$ cat src/rtl/muldiv_controller_if.sv
`default_nettype none
// ============================================================================
// muldiv_controller_if : execute-stage request/response bundle for the muldiv unit
// Revision: 1.0
// ============================================================================
interface muldiv_controller_if #(
    parameter int DATA_WIDTH = 32
);
    logic                  StartE;
    logic [1:0]            MulDivOpE;
    logic [DATA_WIDTH-1:0] SrcAE;
    logic [DATA_WIDTH-1:0] SrcBE;
    logic [4:0]            RdE;
    logic                  FlushE;
    logic                  StallE;
    logic                  DoneE;
    logic [DATA_WIDTH-1:0] ResultE;
    logic [4:0]            BusyRd;

    modport master (
        output StartE, MulDivOpE, SrcAE, SrcBE, RdE, FlushE,
        input  StallE, DoneE, ResultE, BusyRd
    );

    modport slave (
        input  StartE, MulDivOpE, SrcAE, SrcBE, RdE, FlushE,
        output StallE, DoneE, ResultE, BusyRd
    );
endinterface
`default_nettype wire

$ cat src/rtl/muldiv_controller.sv
`default_nettype none
// ============================================================================
// muldiv_controller : iterative unsigned MUL/MULHU/DIVU/REMU, one bit per cycle
// Revision: 1.0
// ============================================================================
module muldiv_controller #(
    parameter int DATA_WIDTH = 32
) (
    input  wire logic         clk,
    input  wire logic         rst_n,
    muldiv_controller_if.slave bus
);
    localparam int CW = $clog2(DATA_WIDTH + 1);

    localparam logic [1:0] IDLE = 2'd0;
    localparam logic [1:0] RUN  = 2'd1;
    localparam logic [1:0] DONE = 2'd2;

    localparam logic [1:0] OP_MUL   = 2'd0;
    localparam logic [1:0] OP_MULHU = 2'd1;
    localparam logic [1:0] OP_DIVU  = 2'd2;
    localparam logic [1:0] OP_REMU  = 2'd3;

    logic [1:0]              state;
    logic [CW-1:0]           count;
    // Multiply: full product. Divide: low half holds dividend shifting into quotient.
    logic [2*DATA_WIDTH-1:0] acc;
    logic [DATA_WIDTH:0]     rem;
    logic [DATA_WIDTH-1:0]   opa;
    logic [DATA_WIDTH-1:0]   opb;
    logic [1:0]              op;
    logic [4:0]              rd;

    logic                    accept;
    logic [DATA_WIDTH:0]     mul_sum;
    logic [DATA_WIDTH:0]     div_shift;
    logic [DATA_WIDTH:0]     div_diff;
    logic [DATA_WIDTH-1:0]   result;

    assign accept    = (state == IDLE) && bus.StartE && !bus.FlushE;
    assign mul_sum   = {1'b0, acc[2*DATA_WIDTH-1:DATA_WIDTH]} + {1'b0, (acc[0] ? opa : '0)};
    assign div_shift = {rem[DATA_WIDTH-1:0], acc[DATA_WIDTH-1]};
    assign div_diff  = div_shift - {1'b0, opb};

    always_ff @(posedge clk) begin
        if (!rst_n) begin
            state <= IDLE;
            count <= '0;
            acc   <= '0;
            rem   <= '0;
            opa   <= '0;
            opb   <= '0;
            op    <= OP_MUL;
            rd    <= '0;
        end else begin
            case (state)
                IDLE: begin
                    if (accept) begin
                        opa   <= bus.SrcAE;
                        opb   <= bus.SrcBE;
                        op    <= bus.MulDivOpE;
                        rd    <= bus.RdE;
                        count <= CW'(DATA_WIDTH);
                        rem   <= '0;
                        state <= RUN;
                        if (!bus.MulDivOpE[1]) begin
                            acc <= {{DATA_WIDTH{1'b0}}, bus.SrcBE};
                        end else if (bus.SrcBE == '0) begin
                            // Divide by zero resolves immediately: quotient all ones, remainder = dividend.
                            acc   <= {{DATA_WIDTH{1'b0}}, {DATA_WIDTH{1'b1}}};
                            rem   <= {1'b0, bus.SrcAE};
                            state <= DONE;
                        end else begin
                            acc <= {{DATA_WIDTH{1'b0}}, bus.SrcAE};
                        end
                    end
                end
                RUN: begin
                    if (bus.FlushE) begin
                        state <= IDLE;
                    end else begin
                        count <= count - CW'(1);
                        if (op[1]) begin
                            // Restoring step: keep the trial subtraction only if it did not borrow.
                            if (div_diff[DATA_WIDTH]) begin
                                rem                <= div_shift;
                                acc[DATA_WIDTH-1:0] <= {acc[DATA_WIDTH-2:0], 1'b0};
                            end else begin
                                rem                <= div_diff;
                                acc[DATA_WIDTH-1:0] <= {acc[DATA_WIDTH-2:0], 1'b1};
                            end
                        end else begin
                            acc <= {mul_sum, acc[DATA_WIDTH-1:1]};
                        end
                        if (count == CW'(1)) begin
                            state <= DONE;
                        end
                    end
                end
                DONE:    state <= IDLE;
                default: state <= IDLE;
            endcase
        end
    end

    always_comb begin
        result = '0;
        case (op)
            OP_MUL:   result = acc[DATA_WIDTH-1:0];
            OP_MULHU: result = acc[2*DATA_WIDTH-1:DATA_WIDTH];
            OP_DIVU:  result = acc[DATA_WIDTH-1:0];
            OP_REMU:  result = rem[DATA_WIDTH-1:0];
            default:  result = '0;
        endcase
    end

    assign bus.StallE  = accept || (state == RUN);
    assign bus.DoneE   = (state == DONE) && !bus.FlushE;
    assign bus.ResultE = (state == DONE) ? result : '0;
    assign bus.BusyRd  = ((state == RUN) || (state == DONE)) ? rd : 5'd0;
endmodule
`default_nettype wire

$ cat src/flat_wrapper.sv
// flat-port wrapper written by rule: the top's interface ports become plain ports
module muldiv_controller_flat 
#(
    parameter int DATA_WIDTH = 32
)
  (clk, rst_n, bus_StartE, bus_MulDivOpE, bus_SrcAE, bus_SrcBE, bus_RdE, bus_FlushE, bus_StallE, bus_DoneE, bus_ResultE, bus_BusyRd);
  muldiv_controller_if #(.DATA_WIDTH(DATA_WIDTH)) bus_i ();
  input  wire logic clk;
  input  wire logic rst_n;
  input wire logic [$bits(bus_i.StartE)-1:0] bus_StartE;
  input wire logic [$bits(bus_i.MulDivOpE)-1:0] bus_MulDivOpE;
  input wire logic [$bits(bus_i.SrcAE)-1:0] bus_SrcAE;
  input wire logic [$bits(bus_i.SrcBE)-1:0] bus_SrcBE;
  input wire logic [$bits(bus_i.RdE)-1:0] bus_RdE;
  input wire logic [$bits(bus_i.FlushE)-1:0] bus_FlushE;
  output wire logic [$bits(bus_i.StallE)-1:0] bus_StallE;
  output wire logic [$bits(bus_i.DoneE)-1:0] bus_DoneE;
  output wire logic [$bits(bus_i.ResultE)-1:0] bus_ResultE;
  output wire logic [$bits(bus_i.BusyRd)-1:0] bus_BusyRd;
  assign bus_i.StartE = bus_StartE;
  assign bus_i.MulDivOpE = bus_MulDivOpE;
  assign bus_i.SrcAE = bus_SrcAE;
  assign bus_i.SrcBE = bus_SrcBE;
  assign bus_i.RdE = bus_RdE;
  assign bus_i.FlushE = bus_FlushE;
  assign bus_StallE = bus_i.StallE;
  assign bus_DoneE = bus_i.DoneE;
  assign bus_ResultE = bus_i.ResultE;
  assign bus_BusyRd = bus_i.BusyRd;
  muldiv_controller #(.DATA_WIDTH(DATA_WIDTH)) u_core (.clk(clk), .rst_n(rst_n), .bus(bus_i));
endmodule
$ cat config.mk
export PLATFORM = ihp-sg13g2
export DESIGN_NAME = muldiv_controller_flat
export DESIGN_NICKNAME = d
export VERILOG_FILES = /design/src/rtl/muldiv_controller_if.sv /design/src/rtl/muldiv_controller.sv /design/src/flat_wrapper.sv
export SDC_FILE = /design/constraint.sdc
export NUM_CORES = 1
export LEC_CHECK = 0
export BUFFER_PORTS_ARGS = -buffer_cell sg13g2_buf_2
export CAP_MARGIN = 20
export CORE_ASPECT_RATIO = 1.2
export CORE_MARGIN = 20
export CORE_UTILIZATION = 56
export CTS_CLUSTER_DIAMETER = 150
export DETAILED_ROUTE_END_ITERATION = 16
export GPL_TIMING_DRIVEN = 1
export HOLD_SLACK_MARGIN = 0.12
export MAX_ROUTING_LAYER = Metal4
export PLACE_DENSITY = 0.79
export SETUP_SLACK_MARGIN = 0.3
export SKIP_LAST_GASP = 1
export SLEW_MARGIN = 20
export SYNTH_ARGS = -nofsm -noshare
export SYNTH_HDL_FRONTEND = slang
export SYNTH_SLANG_ARGS = --single-unit
$ cat constraint.sdc
create_clock -name clk -period 2.2 [get_ports clk]
set_input_delay 0 -clock clk [delete_from_list [all_inputs] [get_ports clk]]
set_output_delay 0 -clock clk [all_outputs]
set_load 0.02 [all_outputs]
==> flow_summary.ini, run 1 <==
[outcome]
status = finished with violations
failed_checks = fanout limit, setup timing

[logic_synthesis]
ys_seq_area_frac = 0.330
synth_compound_area_frac = 0.232
synth_mux_area_frac = 0.00699
netlist_instances = 2076
avgSynthCellArea_sq_um = 12.5
synth_comb_area_leader = simple AND/OR/NAND/NOR gates
syn-cell-area_sq_um = 26000
ys_warn_count = 1
synth-simple-area-share = 0.283
ys_seq_elements = 175
dominantRegCellSynth = dfrbpq_1
synth_cell_type_count = 36
synth_xor_area_frac = 0.0459

[hold_path]
min_path_type = primary input to flop

[timing]
setup_viol = 38
drv_fanout = 1
fin_crit_sh = 1.18
worst_pin_slew_ps = 373
tns_ps = -10740
slew_headroom = 0.851
fin_ws_ps = -387
finalClockSkew_ps = 8.77
finalMaxSlewViolations = 0
hold_viol = 0
rsz0062_at_grt = true
fmax_mhz = 387
layout_min_cycle_time_ps = 2590

[critical_path]
crit_chain = nand2b_1, a221oi_1, buf_1, a21oi_1, a21oi_1, nand2_2, a221oi_1, buf_2, o21ai_1, o21ai_1, a21oi_2, xor2_1, buf_2, buf_8, buf_1, buf_8, and3_1, o21ai_1, a21oi_1
critical_path_class = flop to flop
end_kind = flop
critPathLaunchType = flop
arrival_ps = 2840
required_ps = 2450
cpPeakStageDelay_ps = 240
crit_fanout = 8
crit_slowest_cell = a221oi_1

[routing]
drt_pre_antenna_iters = 5
avgRoutedWirePerCell_microns = 27.9
via_per_inst = 6.52
vias = 17300
ant_nets = 0
dr_wl_metal4_microns = 10700
drt-initial-drc-count = 1787
drt_wl_total_microns = 73900
metal2_length_microns = 35100
drc_errors = 0
metal3_length_microns = 28100

[cts]
cts.sinks = 175
clock_path_buffers = 3
numCtsBuffers = 49
cts_tree = done
clk_pin_slew_ps = 30
root_buffer = buf_8
insertion_delay_ps = 380
htree_levels = 5

[layout]
drive_above_1_share = 0.118
postLayoutCellArea_sq_um = 32700
utilization = 0.723
num-fill-cells = 2044
final_cell_mix = 342 x buf_1, 309 x nand2_1, 204 x a21oi_1, 199 x o21ai_1, 175 x tiehi
antenna_cells = 0
multi_input_area_sq_um = 15000
syn2layout_area_growth_pct = 26.1
seqCellArea_sq_um = 8590
final_common_cell = buf_1
finalNetCount = 2712

[placement]
port_buffers = 113
hpwl_microns = 53000
dpl_worst_slack_ps = -298
gp_congestion = 0.676
place_area_sq_um = 28700

[grt]
antenna_found_initial = 0
overflow = 0
grt_max_degree = 17
grt_pass1_wl_microns = 110000
grt_pass1_vias = 15900
gr-usage-all-layers = 0.198

[floorplan]
die_w_microns = 237
io_pins = 114
start_util = 0.573
std_cell_rows = 61
die_h_microns = 276
tap_cells = 0
dieArea_sq_um = 65200
core_sq_um = 45300

[pwr]
peakVddDrop_v = 0.00887
p_leak_nw = 1010
power_density_nw_per_um2 = 307
finalPower_mw = 10.0

[run]
cap_viol_max_count = 0
## final cells by class
class                   count  area share
repair buffers            610       0.179
inverters                  77      0.0129
multi-input cells        1549       0.458
tie cells                 175      0.0388
clock buffers              49      0.0459
flip-flops and latches    175       0.262
clock inverters            15     0.00249
## power breakdown
group          internal [mW]  switching (mW)
Clock                   2.18            1.15
Combinational          0.943            1.14
Sequential              4.51           0.125
Total                   7.63            2.41
## synthesized netlist by cell type, types with 24 or more instances
| cell type | count | area (sq um) |
|---|---|---|
| buf_1 | 238 | 1730 |
| nand3_1 | 71 | 644 |
| inv_1 | 75 | 408 |
| a22oi_1 | 52 | 564 |
| xor2_1 | 25 | 363 |
| nor3_1 | 29 | 263 |
| dfrbpq_1 | 175 | 8570 |
| nor2_1 | 177 | 1280 |
| nor2b_1 | 31 | 281 |
| buf_2 | 24 | 218 |
| and2_1 | 38 | 345 |
| xnor2_1 | 57 | 827 |
| and3_1 | 34 | 432 |
| a221oi_1 | 82 | 1190 |
| nand2b_1 | 85 | 771 |
| o21ai_1 | 199 | 1810 |
| a21oi_1 | 217 | 1970 |
| nand2_1 | 317 | 2300 |
## worst max-delay path: cells and delay by family, from the launching register on
kind	cells	cell delay, ps
xor gates and xnor gates	1	120
DFF	1	200
and+or+nand+nor	3	340
buffers and inverters	6	660
AOI/OAI and AO/OA	9	1140
## metrics by stage
step | std cells | hold slack [ps]
floorplan | 2250 | 106
global placement | 2427 | 173
detailed placement | 2427 | 180
CTS | 2613 | 131
global route | 2650 | 152
finish | 2650 | 161
## routing by layer
layer | vias up | GRT usage | part of all wire
Metal5 | - | - | 0
Metal4 | 0 | 0.0342 | 0.14
Metal3 | 1326 | 0.197 | 0.38
Metal2 | 7815 | 0.364 | 0.48
Metal1 | 8146 | - | -
## sequential cells by signal (all words and copies together), names as in the netlist
name          cells
u_core.opa       32
u_core.opb       32
u_core.op         2
u_core.count      6
u_core.acc       64
u_core.rd         5
u_core.rem       32
u_core.state      2
## logic make-up (layout without fill, tap and decap cells)
logic type | after synthesis | in the layout
buffers and inverters | 351 | 751
AND/OR/NAND/NOR | 871 | 871
XOR/XNOR | 82 | 82
flip-flops | 175 | 175
AO/OA/AOI/OAI | 586 | 586
multiplexers | 10 | 10
other | 1 | 175
## what timing repair did
action,4_1_cts,5_1_grt
endpoints found under the hold margin,150,0
setup buffers,35,37
hold buffers,87,0
pin swaps,52,59
gates resized for setup,56,47
endpoints found under the setup margin,62,83
## path summary, 6_finish.rpt
path                  from        endpoint  slack (ps)  cells past startpoint
max          u_core.rem[5]  u_core.rem[15]        -390                     19
min             bus_StartE   u_core.opb[0]         160                      6
max reg2reg  u_core.rem[5]  u_core.rem[15]        -390                     19
min reg2reg   u_core.rd[1]    u_core.rd[1]         300                      2
(Power assumes the default switching activity.)
==> run 2, diff against run 1 <==
--- a/config.mk
+++ b/config.mk
@@ -7,9 +7,11 @@
 export LEC_CHECK = 0
 export BUFFER_PORTS_ARGS = -buffer_cell sg13g2_buf_2
 export CAP_MARGIN = 20
+export CELL_PAD_IN_SITES_DETAIL_PLACEMENT = 1
+export CELL_PAD_IN_SITES_GLOBAL_PLACEMENT = 2
 export CORE_ASPECT_RATIO = 1.2
 export CORE_MARGIN = 20
-export CORE_UTILIZATION = 56
+export CORE_UTILIZATION = 35
 export CTS_CLUSTER_DIAMETER = 150
 export DETAILED_ROUTE_END_ITERATION = 16
 export GPL_TIMING_DRIVEN = 1
==> run 2 against run 1 <==
Compared with the run above:
- the run still ends with fanout limit, setup timing unresolved
- clock skew rose by 2.9 ps
- flip-flop and latch count did not move
- final cell count rose by 0.30%
- sequential power barely moved
- combinational power rose by 11%
- global-route usage fell by 4.8 points
- die area rose by 50%
- setup slack got worse by 2.5 ps
- critical path type unchanged
- critical endpoint is now u_core.rem[13]
==> flow_summary.ini, run 2 (same netlist as run 1, synthesis figures left out) <==
[layout]
finalNetCount = 2720
syn2layout_area_growth_pct = 29.7
largest_reg_flops = 64
antenna_cells = 0
drive_above_1_share = 0.126
regMostFlops = u_core.acc
postLayoutCellArea_sq_um = 33700
utilization = 0.460
fin_cells = 2658
final_cell_mix = 339 x buf_1, 309 x nand2_1, 205 x a21oi_1, 199 x o21ai_1, 175 x tiehi
final_common_cell = buf_1

[cts]
clk_pin_slew_ps = 20
htree_levels = 5
insertion_delay_ps = 300
root_buffer = buf_16
clock_path_buffers = 3
cts.sinks = 175
numCtsBuffers = 49
cts_tree = done

[routing]
dr_wl_metal4_microns = 3850
drc_errors = 0
avgRoutedWirePerCell_microns = 30.9
drt_wl_total_microns = 82200
ant_nets = 0
metal2_length_microns = 44800
vias = 16200
routed.top_layer = Metal4
drt_pre_antenna_iters = 5
drt-initial-drc-count = 1052
via_per_inst = 6.09
metal3_length_microns = 33500

[placement]
place_area_sq_um = 29000
port_buffers = 113
dp.cells = 2455
hpwl_microns = 64400
gp_congestion = 0.628

[timing]
setup_viol = 42
worst_pin_slew_ps = 548
fmax_mhz = 386
slew_headroom = 0.782
hold_viol = 0
finalClockSkew_ps = 11.6
drv_fanout = 1
rsz0062_at_grt = true
fin_ws_ps = -389
tns_ps = -10460
finalMaxSlewViolations = 0
fin_crit_sh = 1.18
layout_min_cycle_time_ps = 2590

[critical_path]
r2r_start = u_core.opb[0]
path_buf_inv = 4
arrival_ps = 2730
timing.critical_path.mode_cell = o21ai_1
crit_fanout = 4
crit_slowest_cell = a221oi_1
cpPeakStageDelay_ps = 230
end_kind = flop
critical_path_class = flop to flop
crit_chain = nor2b_2, a21oi_2, a221oi_1, buf_2, o21ai_1, or3_1, a221oi_1, o21ai_1, o21ai_1, a21oi_2, xor2_1, buf_4, buf_8, buf_8, and3_1, o21ai_1, a221oi_1
rr_worst_depth = 17
r2r-end = u_core.rem[13]
cpLargestDelayFamily = compound AO/OA/AOI/OAI gates
required_ps = 2340
critPathLaunchType = flop
rrSetupSlack_ps = -390

[pwr]
p_leak_nw = 2390
power_density_nw_per_um2 = 342
peakVddDrop_v = 0.00853
finalPower_mw = 11.5

[floorplan]
start_util = 0.355
core_sq_um = 73200
die_h_microns = 338
tap_cells = 0
std_cell_rows = 78
die_w_microns = 289
io_pins = 114
dieArea_sq_um = 97600

[hold_path]
min_path_cells = 5
min_path_type = primary input to flop
hold_path.startpoint = bus_MulDivOpE[1]
hold_end = u_core.acc[17]

[grt]
overflow = 0
grt_max_degree = 17
gr-usage-all-layers = 0.151
antenna_found_initial = 0
grt_pass1_vias = 16500
grt_pass1_wl_microns = 122000

[outcome]
status = finished with violations
failed_checks = fanout limit, setup timing

[run]
cap_viol_max_count = 0
-- run 2: cell types whose count changed in the layout (fill, tap and decap cells not counted), moves of 3 or more --
| cell | change |
|---|---|
| buf_4 | +5 |
| buf_2 | +8 |
| dlygate4sd3_1 | -12 |
| buf_8 | -26 |
| buf_16 | +36 |
| buf_1 | -3 |
-- run 2: worst max-delay path by stage --
stage / cells after the start / slack (ps) / end / startpoint
2_1_floorplan: 17 / -80 / u_core.rem[27] / u_core.opb[0]
3_3_place_gp: 15 / -220 / u_core.acc[0] / u_core.opb[0]
3_5_place_dp: 15 / -240 / u_core.rem[11] / u_core.opb[0]
4_1_cts: 16 / -180 / u_core.rem[11] / u_core.opb[0]
5_1_grt: 17 / -590 / u_core.rem[13] / u_core.opb[0]
6_report: 17 / -390 / u_core.rem[13] / u_core.opb[0]
-- run 2: report_power, final --
group	switching [mW]	internal, mW
registers	0.122	4.52
clock network	1.34	3.25
logic	1.19	1.11
total	2.65	8.87
-- run 2: what timing repair did --
action	in CTS	in global routing
resized for setup	82	31
setup buffers	45	19
setup endpoints to repair	54	97
hold endpoints to repair	147	0
pin swaps	80	48
hold buffers	75	0
-- run 2: worst reg2reg max path: cells and delay by family (launching register included) --
kind / cells / stage delay [ps]
AO/OA/AOI/OAI: 9 / 1210
XOR/XNOR: 1 / 170
AND/OR/NAND/NOR: 3 / 410
flip-flops: 1 / 180
buffers and inverters: 4 / 460
-- run 2: cell type report --
class	count	area [sq um]
Fill cell	5412	39500
Multi-Input combinational cell	1549	15000
Sequential cell	175	8590
Timing Repair Buffer	618	6100
Clock buffer	49	2220
Tie cell	175	1270
Inverter	77	423
Clock inverter	15	81.6
-- run 2: layer usage --
metal	GRT usage	vias up
Metal1	-	8165
Metal5	-	-
Metal3	0.157	460
Metal2	0.286	7571
Metal4	0.00714	0
-- run 2: stage by stage --
step                      setup slack [ps]  hold WS, ps
after floorplan                      -79.4          106
final                                 -389          187
after global routing                  -588          163
after CTS                             -184          138
after global placement                -220          173
after detailed placement              -244          182
==> run 3, diff against run 2 <==
--- a/config.mk
+++ b/config.mk
@@ -18,6 +18,7 @@
 export HOLD_SLACK_MARGIN = 0.12
 export MAX_ROUTING_LAYER = Metal4
 export PLACE_DENSITY = 0.79
+export REMOVE_ABC_BUFFERS = 1
 export SETUP_SLACK_MARGIN = 0.3
 export SKIP_LAST_GASP = 1
 export SLEW_MARGIN = 20
==> run 3 against run 2 <==
Compared with the run above:
- global-route usage is 0.22 points higher
- wire length is 1.5% higher
- first-iteration DRC count is 6.5% higher
- worst hold slack worse by 31 ps
- non-clock buffer count is 124 higher
- the flow still finishes with violations (fanout limit, setup timing)
- largest cell class unchanged
- sequential share of layout area is 0.66 points lower
- die area stayed put
- utilization is 1.3 points higher
- critical path depth is 10 higher
==> flow_summary.ini, run 3 (same netlist as run 1, synthesis figures left out) <==
[critical_path]
critical_path_class = flop to flop
arrival_ps = 2950
rrSetupSlack_ps = -590
crit_fanout = 3
end_kind = flop
required_ps = 2360
r2r_start = u_core.opb[0]
critPathLaunchType = flop
crit_path_start = u_core.opb[0]

[floorplan]
tap_cells = 0
core_sq_um = 73200
dieArea_sq_um = 97600
die_w_microns = 289
io_pins = 114
die_h_microns = 338
std_cell_rows = 78
start_util = 0.355

[layout]
utilization = 0.473
largest_reg_flops = 64
finalNetCount = 2844
syn2layout_area_growth_pct = 33.3
antenna_cells = 0
final_common_cell = buf_1
regMostFlops = u_core.acc
final_cell_mix = 467 x buf_1, 309 x nand2_1, 205 x a21oi_1, 199 x o21ai_1, 175 x tiehi
drive_above_1_share = 0.119
fin_cells = 2782

[timing]
hold_viol = 0
rsz0062_at_grt = true
whs_ps = 155
finalClockSkew_ps = 8.17
drv_fanout = 1
worst_pin_slew_ps = 590
setup_viol = 48
layout_min_cycle_time_ps = 2790
fmax_mhz = 358
finalMaxSlewViolations = 0
slew_headroom = 0.765
fin_ws_ps = -591
fin_crit_sh = 1.27

[routing]
metal2_length_microns = 45700
drt_wl_total_microns = 83400
avgRoutedWirePerCell_microns = 30.0
via_per_inst = 6.05
dr_wl_metal4_microns = 3030
ant_nets = 0
drt-initial-drc-count = 1120
vias = 16800
metal3_length_microns = 34600
drc_errors = 0
drt_pre_antenna_iters = 5

[grt]
grt_pass1_vias = 17000
metal2_usage = 0.291
metal4_usage = 0.00228
antenna_found_initial = 0
top_usage_layer = Metal2
gr-usage-all-layers = 0.153
grt_max_degree = 17
overflow = 0
grt_pass1_wl_microns = 124000
metal3_usage = 0.162

[cts]
clk_pin_slew_ps = 20
htree_levels = 5
cts.sinks = 175
clock_path_buffers = 3
insertion_delay_ps = 300
root_buffer = buf_16
numCtsBuffers = 49
cts_tree = done

[pwr]
p_leak_nw = 2320
finalPower_mw = 11.6
peakVddDrop_v = 0.00563
power_density_nw_per_um2 = 337

[placement]
dp.cells = 2554
hpwl_microns = 65000
gp_congestion = 0.622
port_buffers = 113

[hold_path]
hold_path.startpoint = bus_SrcBE[22]
min_path_type = primary input to flop

[outcome]
failed_checks = fanout limit, setup timing
status = finished with violations

[run]
cap_viol_max_count = 0
## run 3: cell types whose count changed in the layout (fill, tap and decap cells not counted), sizes merged
cell / previous run / this run
buf: 592 / 718
dlygate4sd3: 75 / 73
## run 3: cell type report
cell class	instances	area (sq um)
Fill cell	5470	38600
Multi-Input combinational cell	1549	14900
Tie cell	175	1270
Clock buffer	49	2220
Sequential cell	175	8590
Inverter	77	426
Clock inverter	15	81.6
Timing Repair Buffer	742	7080
## run 3: routing by layer
layer   vias to the layer above  share of wire
Metal5                        -              0
Metal4                        0          0.036
Metal3                      439           0.42
Metal2                     7973           0.55
Metal1                     8414              -
## run 3: power by group
group          total, mW  switching, mW  internal, mW
registers           4.63          0.113          4.52
clock network       4.61           1.36          3.25
logic               2.41           1.23          1.18
## run 3: through the flow
stage               setup TNS, ps  instance area (sq um)  setup slack [ps]
global route               -25930                  34600              -727
detailed placement         -14590                  29800              -622
floorplan                 -256690                  25000             -2840
finish                     -15170                  34600              -591
CTS                        -13470                  34100              -432
global placement            -9900                  29800              -471
## run 3: final timing paths
path | end | depth (start not counted)
setup / recovery | u_core.rem[7] | 27
hold reg to reg | u_core.rd[0] | 2
setup reg to reg | u_core.rem[7] | 27
hold / removal | u_core.acc[22] | 5
## run 3: worst max-delay path: stages (launching register included)
cell,delay (ps)
dfrbpq_1,180
nor2b_2,130
a21oi_2,90
buf_2,90
a221oi_1,170
buf_1,120
buf_1,80
buf_1,70
buf_2,80
buf_2,70
buf_1,60
buf_1,70
buf_1,60
buf_1,60
buf_1,70
buf_1,70
buf_1,60
buf_1,70
or2_1,100
and2_2,130
inv_2,40
a21oi_2,80
nor2_2,50
o21ai_1,110
xnor2_1,150
and3_1,170
o21ai_1,80
a221oi_1,140
## run 3: timing repair
| action | in CTS | in global routing |
|---|---|---|
| endpoints found under the setup margin | 60 | 74 |
| gates resized for setup | 66 | 43 |
| pin swaps | 82 | 80 |
| hold buffers | 73 | 0 |
| setup buffers | 57 | 34 |
| endpoints found under the hold margin | 137 | 0 |
